## config.mk

```make
export PLATFORM = asap7
export DESIGN_NAME = ex_mem_stage
export DESIGN_NICKNAME = d
export VERILOG_FILES = /design/src/rtl/ex_mem_pkg.sv /design/src/rtl/ex_mem_stage_branch_resolve.sv /design/src/rtl/ex_mem_stage.sv
export SDC_FILE = /design/constraint.sdc
export NUM_CORES = 1
export LEC_CHECK = 0
export ABC_AREA = 0
export BUFFER_PORTS_ARGS = -buffer_cell BUFx2_ASAP7_75t_R
export CORE_MARGIN = 1.5
export CORE_UTILIZATION = 62
export CORNER = TC
export CTS_BUF_LIST = BUFx8_ASAP7_75t_R
export DETAILED_ROUTE_END_ITERATION = 6
export MAX_ROUTING_LAYER = M5
export PLACE_DENSITY = 0.95
export RECOVER_POWER = 50
export SYNTH_ARGS = -nofsm -noshare
export SYNTH_HDL_FRONTEND = slang
export SYNTH_HIERARCHICAL = 1
export SYNTH_MINIMUM_KEEP_SIZE = 0
export SYNTH_SLANG_ARGS = --single-unit
```

## constraint.sdc

```tcl
# times in ps, capacitances in fF
create_clock -name i_clk -period 710 [get_ports i_clk]
set_clock_uncertainty 15 [all_clocks]
set_input_delay 142 -clock i_clk [delete_from_list [all_inputs] [get_ports i_clk]]
set_output_delay 142 -clock i_clk [all_outputs]
set_load 2 [all_outputs]
```

## src/rtl/ex_mem_pkg.sv

```systemverilog
// EX/MEM stage shared types: captured entry layout, stage FSM states and the
// branch offset shift.
package ex_mem_pkg;

    localparam int ENTRY_DATA_W = 32;
    localparam int ENTRY_REG_AW = 5;
    localparam int BR_SHIFT     = 2;

    typedef enum logic [1:0] {
        EMPTY = 2'd0,
        ONE   = 2'd1,
        TWO   = 2'd2
    } ex_mem_state_t;

    typedef struct packed {
        logic [ENTRY_DATA_W-1:0] alu_result;
        logic [ENTRY_DATA_W-1:0] store_data;
        logic [ENTRY_REG_AW-1:0] rd_addr;
        logic                    zero;
        logic                    reg_write;
        logic                    mem_read;
        logic                    mem_write;
    } ex_mem_entry_t;

    function automatic ex_mem_entry_t entry_clear();
        return '0;
    endfunction

endpackage

```

## src/rtl/ex_mem_stage_branch_resolve.sv

```systemverilog
// Branch resolution for beq/bne: taken decision and word-aligned target.
module branch_resolve
    import ex_mem_pkg::*;
#(
    parameter int DATA_W = 32
) (
    input  logic              zero,
    input  logic              branch,
    input  logic              branch_ne,
    input  logic [DATA_W-1:0] pc_plus4,
    input  logic [DATA_W-1:0] imm_sext,
    output logic              taken,
    output logic [DATA_W-1:0] target
);

    // bne inverts the sense of Zero; target wraps modulo 2^DATA_W
    always_comb begin
        taken  = branch & (branch_ne ? ~zero : zero);
        target = pc_plus4 + (imm_sext << BR_SHIFT);
    end

endmodule

```

## src/rtl/ex_mem_stage.sv

```systemverilog
// EX/MEM pipeline register with a 2-entry skid buffer and branch resolution.
// Optional forwarding outputs are built when EX_MEM_FWD_EN is defined.
//
// state | meaning
// EMPTY | no entry held, outputs invalid
// ONE   | main entry valid on outputs, skid free
// TWO   | main entry on outputs, skid holds the next entry, not ready
//
// Entry fields use the package widths; DATA_W/REG_AW must stay at 32/5.
module ex_mem_stage
    import ex_mem_pkg::*;
#(
    parameter int DATA_W = ENTRY_DATA_W,
    parameter int REG_AW = ENTRY_REG_AW
) (
    input  logic              i_clk,
    input  logic              i_rst_n,
    input  logic              i_valid,
    output logic              o_ready,
    input  logic [DATA_W-1:0] i_alu_result,
    input  logic              i_zero,
    input  logic [DATA_W-1:0] i_store_data,
    input  logic [REG_AW-1:0] i_rd_addr,
    input  logic              i_reg_write,
    input  logic              i_mem_read,
    input  logic              i_mem_write,
    input  logic              i_branch,
    input  logic              i_branch_ne,
    input  logic [DATA_W-1:0] i_pc_plus4,
    input  logic [DATA_W-1:0] i_imm_sext,
    input  logic              i_flush,
    output logic              o_valid,
    input  logic              i_ready,
    output logic [DATA_W-1:0] o_alu_result,
    output logic [DATA_W-1:0] o_store_data,
    output logic              o_zero,
    output logic              o_reg_write,
    output logic              o_mem_read,
    output logic              o_mem_write,
    output logic [REG_AW-1:0] o_rd_addr,
`ifdef EX_MEM_FWD_EN
    output logic              o_fwd_valid,
    output logic [REG_AW-1:0] o_fwd_rd,
    output logic [DATA_W-1:0] o_fwd_data,
`endif
    output logic              o_br_taken,
    output logic [DATA_W-1:0] o_br_target
);

    ex_mem_state_t state_q, state_d;
    ex_mem_entry_t main_q, main_d;
    ex_mem_entry_t skid_q, skid_d;
    ex_mem_entry_t new_entry;
    logic              br_taken_q, br_taken_d;
    logic [DATA_W-1:0] br_target_q, br_target_d;
    logic              accept;
    logic              taken;
    logic [DATA_W-1:0] target;

    branch_resolve #(.DATA_W(DATA_W)) u_branch_resolve (
        .zero      (i_zero),
        .branch    (i_branch),
        .branch_ne (i_branch_ne),
        .pc_plus4  (i_pc_plus4),
        .imm_sext  (i_imm_sext),
        .taken     (taken),
        .target    (target)
    );

    // Ready depends only on registered state, never on i_ready
    assign o_ready = (state_q != TWO);
    assign accept  = i_valid & o_ready & ~i_flush;

    // Capture the incoming instruction; writes to $zero are suppressed here
    always_comb begin
        new_entry            = entry_clear();
        new_entry.alu_result = i_alu_result;
        new_entry.store_data = i_store_data;
        new_entry.rd_addr    = i_rd_addr;
        new_entry.zero       = i_zero;
        new_entry.reg_write  = i_reg_write & (i_rd_addr != '0);
        new_entry.mem_read   = i_mem_read;
        new_entry.mem_write  = i_mem_write;
    end

    // Next-state and buffer steering; flush overrides accept and i_ready
    always_comb begin
        state_d     = state_q;
        main_d      = main_q;
        skid_d      = skid_q;
        br_taken_d  = accept & taken;
        br_target_d = accept ? target : br_target_q;
        if (i_flush) begin
            state_d = EMPTY;
        end else begin
            case (state_q)
                EMPTY: begin
                    if (accept) begin
                        main_d  = new_entry;
                        state_d = ONE;
                    end
                end
                ONE: begin
                    if (accept && i_ready) begin
                        main_d = new_entry;
                    end else if (accept) begin
                        skid_d  = new_entry;
                        state_d = TWO;
                    end else if (i_ready) begin
                        state_d = EMPTY;
                    end
                end
                TWO: begin
                    if (i_ready) begin
                        main_d  = skid_q;
                        state_d = ONE;
                    end
                end
                default: state_d = EMPTY;
            endcase
        end
    end

    // State, entries and branch pulse registers with synchronous reset
    always_ff @(posedge i_clk) begin
        if (!i_rst_n) begin
            state_q     <= EMPTY;
            main_q      <= entry_clear();
            skid_q      <= entry_clear();
            br_taken_q  <= 1'b0;
            br_target_q <= '0;
        end else begin
            state_q     <= state_d;
            main_q      <= main_d;
            skid_q      <= skid_d;
            br_taken_q  <= br_taken_d;
            br_target_q <= br_target_d;
        end
    end

    assign o_valid      = (state_q != EMPTY);
    assign o_alu_result = main_q.alu_result;
    assign o_store_data = main_q.store_data;
    assign o_zero       = main_q.zero;
    assign o_reg_write  = main_q.reg_write;
    assign o_mem_read   = main_q.mem_read;
    assign o_mem_write  = main_q.mem_write;
    assign o_rd_addr    = main_q.rd_addr;
    assign o_br_taken   = br_taken_q;
    assign o_br_target  = br_target_q;

`ifdef EX_MEM_FWD_EN
    assign o_fwd_valid = o_valid & o_reg_write & ~o_mem_read;
    assign o_fwd_rd    = main_q.rd_addr;
    assign o_fwd_data  = main_q.alu_result;
`endif

endmodule

```

==> results of run 1 <==
==> worst max-delay path, cell delays in order <==
cell and delay, ps:
BUFx2 163, BUFx2 159, OA211x2 56, AO21x1 18
==> per-layer routing <==
layer	vias to the layer above	part of all wire [%]	wire, µm
M7	-	0	0
M3	872	46	1610
M5	0	6.0	210
M1	4700	-	-
M4	158	13	465
M6	0	0	0
M2	6419	35	1220
==> cell usage after synthesis (8+ instances only) <==
library cell,instances
AND3x1,18
NOR2x1,8
AO21x1,179
XOR2x2,43
BUFx2,76
MAJx2,27
XNOR2x2,8
INVx1,190
AND2x2,51
AO221x1,11
NAND2x1,41
BUFx3,17
DFFHQNx1,181
OA21x2,10
OA211x2,257
OR2x2,79
BUFx6f,11
==> state kept, by name, summed over array words and instances, names as in the netlist <==
register and count:
o_store_data 32, o_reg_write 1, o_zero 1, skid_q 73, o_br_taken 1, o_alu_result 32, state_q 2, o_mem_write 1
o_br_target 32, o_rd_addr 5, o_mem_read 1
==> worst paths after layout <==
path,from,end,slack (ps),cells after the start
worst max-delay path,i_rst_n,o_store_data[28],129,4
worst max register to register,state_q[0],skid_q[10],175,3
worst min-delay path,o_reg_write,o_reg_write,46,1
worst min register to register,o_reg_write,o_reg_write,46,1
==> cell families after synthesis <==
logic type | Yosys count
AO/OA/AOI/OAI | 488
buffers and inverters | 297
AND/OR/NAND/NOR | 213
flip-flops | 181
XOR/XNOR | 57
adder cells (fa/ha/maj) | 28
==> area by class of cell <==
type	count	area, µm²
Multi-Input combinational cell	786	84.8
Fill cell	1219	72.3
Sequential cell	181	52.8
Timing Repair Buffer	258	19.0
Inverter	190	8.33
Tap cell	116	3.38
Clock inverter	14	3.25
Clock buffer	18	3.15
==> metrics by stage <==
step	cell area [µm²]	power [W]	std cells	worst slack (ps)
after floorplan	155	0.000461	1264	275
after detailed placement	168	0.000499	1531	231
after global routing	175	0.000735	1563	120
after CTS	175	0.000717	1563	216
after global placement	168	0.000497	1531	232
final	175	0.000716	1563	129
==> power breakdown <==
group	switching [W]	internal, W	total (W)
clock	0.000128	0.000100	0.000228
sequential	0.00000627	0.000317	0.000324
combinational	0.0000772	0.0000877	0.000165
==> run_results.csv, run 1 <==
group,metric,value,unit
die,core,247,µm²
timing,final.min_clock_period,581,ps
final_layout,fin_util,70.7,%
final_layout,drive_above_1_share,53.8,%
grt,grt_usage,15.3,%
power,power_density,4100,mW/mm²
synthesis,synthAdderAreaFrac,2.42,%
synthesis,yosys.area_share.xor_xnor,5.96,%
job,cap_violations,1,
grt,grt_busiest_layer,"M2",
grt,use_m2,26.1,%
final_layout,antennaDiodeCount,0,
synthesis,synthFlopType,"DFFHQNx1",
die,num_rows,58,
cts,cts-root-buf,"BUFx8",
routing,vias_per_cell,7.77,
placed_design,hpwl,2.42,mm
final_layout,area_growth,12.8,%
synthesis,synth_top_area_share,34.1,%
die,initial_utilization,62.7,%
routing,firstDrtPassIters,4,
routing,postRouteAntennaNets,0,
synthesis,yosys-top-cells-area,"DFFHQNx1 34%, OA211x2 19%, AO21x1 10%",
run_status,violations,"max-capacitance violations, max-slew violations",
synthesis,synth_nets,1409,
grt,grtUsagem3,23.0,%
timing,max_freq,1720,MHz
cts,clock_latency,65,ps
timing,worst_pin_slew,502,ps
cts,cts_made_buffers,17,
power,max-vdd-ir-drop,1800,µV
grt,use_m4,4.20,%
synthesis,synth_compound_area_share,34.1,%
final_layout,final_cell_mix,"257 x OA211x2, 250 x BUFx2, 189 x INVx1, 181 x DFFHQNx1, 179 x AO21x1",
run_status,outcome,"complete, but fails checks",
synthesis,synth_comb_area_leader,"compound AO/OA/AOI/OAI gates",
die,dieWidth,18.8,µm
routing,wl_per_cell,2.24,µm
timing,drv_slew,233,
timing,setup_tns,0,ps
die,dieArea,354,µm²
final_layout,nets,1579,
cts,cts_hold_buf,0,
cts,cts_sinks,181,
routing,drc,0,
timing,fin_hold_ws,46.2,ps
die,io_pins,252,
worst_setup_path,cp-start-kind,"input pin",
worst_setup_path,cp.arrival,616,ps
worst_setup_path,path_max_fanout,160,
grt,grt_overflow_total,0,
synthesis,postSynth.asyncResetShare,0,%
worst_setup_path,critPathCaptureType,"register",
power,p_leak,161,nW
timing,timing_hold_violations_final,0,
synthesis,ys_seq_elements,181,
worst_setup_path,criticalPathCategory,"input pin to register",
worst_setup_path,cp.required,745,ps
cts,clkSlewWorstSetupHoldPaths,20,ps
worst_hold_path,hp-class,"register to register",
timing,maxSlewHeadroom,-57.0,%
cts,cts_htree_levels,4,
placed_design,port_buffers,249,
synthesis,yosys.area.top_type,"DFFHQNx1",
routing,wl,3.50,mm
grt,grt_pass1_vias,11300,
grt,grt_pass1_wl,5.47,mm
synthesis,ys_seq_area_share,34.1,%
synthesis,synthCells,1264,
cts,ctsResizeCount,0,
timing,timing.final.crit_share,81.8,%
timing,setup_viol,0,
synthesis,synthSimpleGateAreaFrac,12.2,%
cts,cts_tree,"done",
routing,first_iter_violations,529,
final_layout,final_common_cell,"OA211x2",
synthesis,avgSynthCellArea,0.123,µm²
synthesis,syn_area,155,µm²
die,die_h,18.8,µm
cts,clk_path_buf_depth,2,
cts,cts_setup_buffers,0,
synthesis,synth_cell_types,42,
routing,num_vias,12100,
timing,rsz0062_at_grt,"false",
grt,grt_max_degree,161,
synthesis,yosys_warnings,33,
placed_design,place_congestion,0.609,
Power figures use the tool's default switching activity.
==> run 2, diff against run 1 <==
- CORE_UTILIZATION: 62 -> 52
- PLACE_DENSITY: 0.95 -> 0.9
- clock period: 710 -> 480 ps (I/O delays scaled with it)
==> run_results.csv, run 2 (same netlist as run 1, synthesis figures left out) <==
group,metric,value,unit
worst_setup_path,r2r-start,"state_q[0]",
placed_design,hpwl,2.54,mm
timing,timing.final.crit_share,84.0,%
routing,first_iter_violations,381,
run_status,outcome,"completed",
routing,wl,3.49,mm
worst_setup_path,critPathCaptureType,"output port",
cts,cts_hold_buf,0,
final_layout,antennaDiodeCount,0,
cts,cts_htree_levels,4,
worst_setup_path,r2r_end,"o_br_target[30]",
worst_setup_path,max_stage_delay,104,ps
timing,timing_hold_violations_final,0,
final_layout,design_area,174,µm²
worst_setup_path,worstRegToRegCells,4,
worst_setup_path,cp_cell_sequence,"BUFx6f > NAND2x1 > BUFx2",
power,power_density,5950,mW/mm²
placed_design,port_buffers,249,
die,dieArea,410,µm²
power,p_leak,163,nW
final_layout,area_growth,12.3,%
worst_setup_path,path_max_fanout,58,
die,initial_utilization,52.9,%
final_layout,nets,1587,
placed_design,placed_area,170,µm²
routing,num_vias,12000,
worst_setup_path,critPathSlowestCell,"DFFHQNx2",
timing,rsz0062_at_grt,"false",
cts,ctsResizeCount,0,
die,die_h,20.3,µm
grt,grt_pass1_wl,5.44,mm
final_layout,largest_reg_flops,73,
worst_hold_path,hp-class,"input pin to register",
placed_design,place_congestion,0.596,
cts,cts_made_buffers,17,
worst_setup_path,cp_top_family,"flip-flops",
cts,cts-root-buf,"BUFx8",
placed_design,pre_cts_slack,49.9,ps
worst_setup_path,cp-start-kind,"register",
cts,clock_latency,64,ps
job,cap_violations,0,
timing,worst_pin_slew,221,ps
timing,maxSlewHeadroom,31.0,%
timing,drv_slew,0,
final_layout,final_common_cell,"OA211x2",
routing,vias_per_cell,7.60,
cts,cts_setup_buffers,0,
cts,clkSlewWorstSetupHoldPaths,22,ps
timing,setup_tns,0,ps
final_layout,final_cell_mix,"257 x OA211x2, 250 x BUFx2, 190 x INVx1, 180 x DFFHQNx1, 179 x AO21x1",
die,num_rows,63,
worst_hold_path,hold_path_depth,2,
final_layout,max_flop_register,"skid_q",
power,max-vdd-ir-drop,2920,µV
cts,cts_tree,"done",
grt,grt_usage,13.0,%
cts,clk_path_buf_depth,2,
die,io_pins,252,
power,finalPower,0.00103,W
routing,wl_per_cell,2.21,µm
die,core,293,µm²
grt,grt_pass1_vias,11300,
timing,final.min_clock_period,403,ps
grt,grt_overflow_total,0,
timing,worst_slack,76.8,ps
worst_hold_path,min_to,"o_br_taken",
final_layout,drive_above_1_share,54.1,%
timing,setup_viol,0,
cts,cts_sinks,181,
worst_setup_path,cp.arrival,292,ps
timing,max_freq,2480,MHz
die,dieWidth,20.3,µm
worst_setup_path,worstPathBufferInverterCount,2,
worst_hold_path,hold_path_startpoint,"i_valid",
grt,grt_max_degree,91,
routing,drc,0,
routing,firstDrtPassIters,4,
worst_setup_path,cp.required,369,ps
worst_setup_path,criticalPathCategory,"register to output port",
routing,postRouteAntennaNets,0,
worst_setup_path,reg2reg_setup_slack,87,ps
==> run 2: cell types whose count changed in the layout (fill, tap and decap cells not counted), moves of 2 or more <==
cell / change
BUFx3: +3
INVx4: +2
CKINVDCx5p33: -3
INVx3: +2
INVx6: +3
INVx5: -2
BUFx6f: +3
CKINVDCx6p67: -4
==> run 2: worst register-to-register path: cells and delay by family (launching register included) <==
family / cells / stage delay, ps
buf+inv: 1 / 116
compound gates: 2 / 115
flops: 1 / 103
simple gates: 1 / 37
==> run 2: cell type report <==
cell class / instances / area, µm²
fill: 1455 / 119
multi-input combinational: 786 / 84.8
clock buffer: 19 / 3.32
clock inverter: 12 / 0.991
sequential: 181 / 52.8
tap: 126 / 3.67
timing repair buffer: 266 / 20.0
inverter: 190 / 8.33
==> run 2: routing by layer <==
metal	GRT usage, %	routed length [µm]	vias to the layer above
M7	-	0	-
M6	-	0	0
M5	3.93	208	0
M4	3.05	361	150
M3	19.9	1650	798
M2	21.8	1270	6347
M1	-	-	4715
==> run 2: per-stage QoR <==
stage,hold WS (ps),utilization [%],instances
after floorplan,43.0,-,1264
after global placement,45.2,57.9,1549
after detailed placement,45.6,57.9,1549
after CTS,44.4,59.4,1580
after global routing,42.7,59.3,1580
final,46.1,59.3,1580
==> run 2: power by group <==
part	leakage (nW)	switching (W)	internal, W
clock	5.66	0.000166	0.000145
sequential	40.2	0.00000891	0.000470
combinational	117	0.000114	0.000129
==> run 2: worst max path at each step <==
stage	start	end	slack, ps	cells after the start
floorplan	i_imm_sext[0]	o_br_target[30]	91	10
global placement	i_imm_sext[0]	o_br_target[30]	53	11
detailed placement	i_pc_plus4[2]	o_br_target[30]	50	11
CTS	state_q[0]	o_valid	80	3
global route	state_q[0]	o_valid	66	3
finish	state_q[0]	o_valid	77	3
==> run 3, diff against run 2 <==
- clock period: 480 -> 350 ps (I/O delays scaled with it)
==> run_results.csv, run 3 (same netlist as run 1, synthesis figures left out) <==
group,metric,value,unit
run_status,outcome,"completed",
timing,timing_hold_violations_final,0,
cts,cts_made_buffers,17,
cts,cts_htree_levels,4,
die,io_pins,252,
final_layout,antennaDiodeCount,0,
routing,routed.top_layer,"M5",
placed_design,hpwl,2.62,mm
worst_hold_path,hp-class,"input pin to register",
timing,final.min_clock_period,333,ps
routing,wl,3.54,mm
timing,max_freq,3010,MHz
grt,grt_usage,13.2,%
worst_setup_path,path_max_fanout,26,
timing,drv_slew,0,
worst_setup_path,critPathCaptureType,"output port",
placed_design,place_congestion,0.598,
final_layout,final_common_cell,"OA211x2",
timing,setup_viol,0,
routing,m4_length,382,µm
die,dieWidth,20.3,µm
grt,grt_overflow_total,0,
cts,clock_latency,65,ps
timing,maxSlewHeadroom,42.1,%
routing,vias_per_cell,7.48,
worst_setup_path,r2r-start,"state_q[1]",
power,power_density,8050,mW/mm²
routing,wl_per_cell,2.14,µm
routing,postRouteAntennaNets,0,
timing,rsz0062_at_grt,"false",
final_layout,max_flop_register,"skid_q",
final_layout,nets,1657,
job,cap_violations,0,
grt,grt_pass1_vias,11500,
final_layout,drive_above_1_share,56.1,%
power,max-vdd-ir-drop,4290,µV
placed_design,placed_area,176,µm²
cts,cts_tree,"done",
timing,setup_tns,0,ps
timing,worst_pin_slew,185,ps
die,die_h,20.3,µm
cts,clk_path_buf_depth,2,
die,core,293,µm²
cts,clkSlewWorstSetupHoldPaths,19,ps
routing,firstDrtPassIters,4,
grt,grt_max_degree,75,
routing,drc,0,
routing,num_vias,12400,
routing,drt-m2-wl,1.28,mm
routing,first_iter_violations,410,
worst_setup_path,criticalPathCategory,"register to output port",
final_layout,largest_reg_flops,73,
worst_setup_path,cp.required,265,ps
timing,timing.final.crit_share,95.1,%
timing,fin_hold_ws,18.8,ps
power,p_leak,171,nW
final_layout,final_cell_mix,"257 x OA211x2, 253 x BUFx2, 192 x INVx1, 179 x AO21x1, 179 x DFFHQNx1",
final_layout,area_growth,16.5,%
cts,cts_hold_buf,0,
worst_setup_path,crit_start,"state_q[0]",
grt,grt_pass1_wl,5.53,mm
die,num_rows,63,
final_layout,design_area,180,µm²
routing,wl_m3,1.69,mm
die,initial_utilization,52.9,%
die,dieArea,410,µm²
worst_setup_path,cp.arrival,248,ps
placed_design,port_buffers,249,
cts,cts_sinks,181,
cts,cts-root-buf,"BUFx8",
worst_setup_path,cp-start-kind,"register",
worst_hold_path,hold_path_startpoint,"i_valid",
## run 3: cell types whose count changed in the layout (fill, tap and decap cells not counted), moves of 2 or more
cell / previous run / this run
INVx5: 0 / 2
INVx3: 3 / 1
BUFx3: 10 / 74
BUFx2: 250 / 253
INVx1: 190 / 192
## run 3: path summary, 6_finish.rpt
kind	endpoint	slack, ps	cells past startpoint
hold / removal	o_br_taken	19	2
setup / recovery	o_ready	17	4
hold reg to reg	o_reg_write	46	1
setup reg to reg	o_br_target[26]	27	5
## run 3: cell type report
type | count | area (µm²)
Multi-Input combinational cell | 786 | 84.9
Timing Repair Buffer | 336 | 26.3
Sequential cell | 181 | 52.8
Inverter | 190 | 8.31
Clock inverter | 12 | 0.977
Tap cell | 126 | 3.67
Clock buffer | 20 | 3.50
Fill cell | 1453 | 113
## run 3: critical path: stages, from the launching register on
cell and delay, ps:
DFFHQNx2 65, BUFx4f 33, NAND2x1 21, BUFx6f 32, BUFx2 28
## run 3: power by group
group          total (W)  internal, W  switching [W]
logic           0.000361     0.000197       0.000164
registers       0.000657     0.000645      0.0000111
clock network   0.000434     0.000208       0.000226
total            0.00145      0.00105       0.000401
## run 3: metal layers
layer	vias to the layer above	track usage, %
M7	-	-
M6	0	-
M5	0	3.41
M4	149	3.07
M3	821	20.7
M2	6524	22.3
M1	4856	-
## run 3: through the flow
step	instances	total power (W)	utilization (%)	setup slack (ps)
floorplan	1264	0.000936	-	-9.98
global placement	1616	0.00104	60.0	-43.8
detailed placement	1616	0.00104	60.0	-45.0
global route	1651	0.00149	61.6	4.02
CTS	1649	0.00146	61.6	9.46
finish	1651	0.00145	61.6	17.3
## run 3: timing repair
| item | 4_1_cts | 5_1_grt |
|---|---|---|
| setup buffers | 1 | 2 |
| gates resized for setup | 2 | 0 |
| setup endpoints to repair | 1 | 1 |
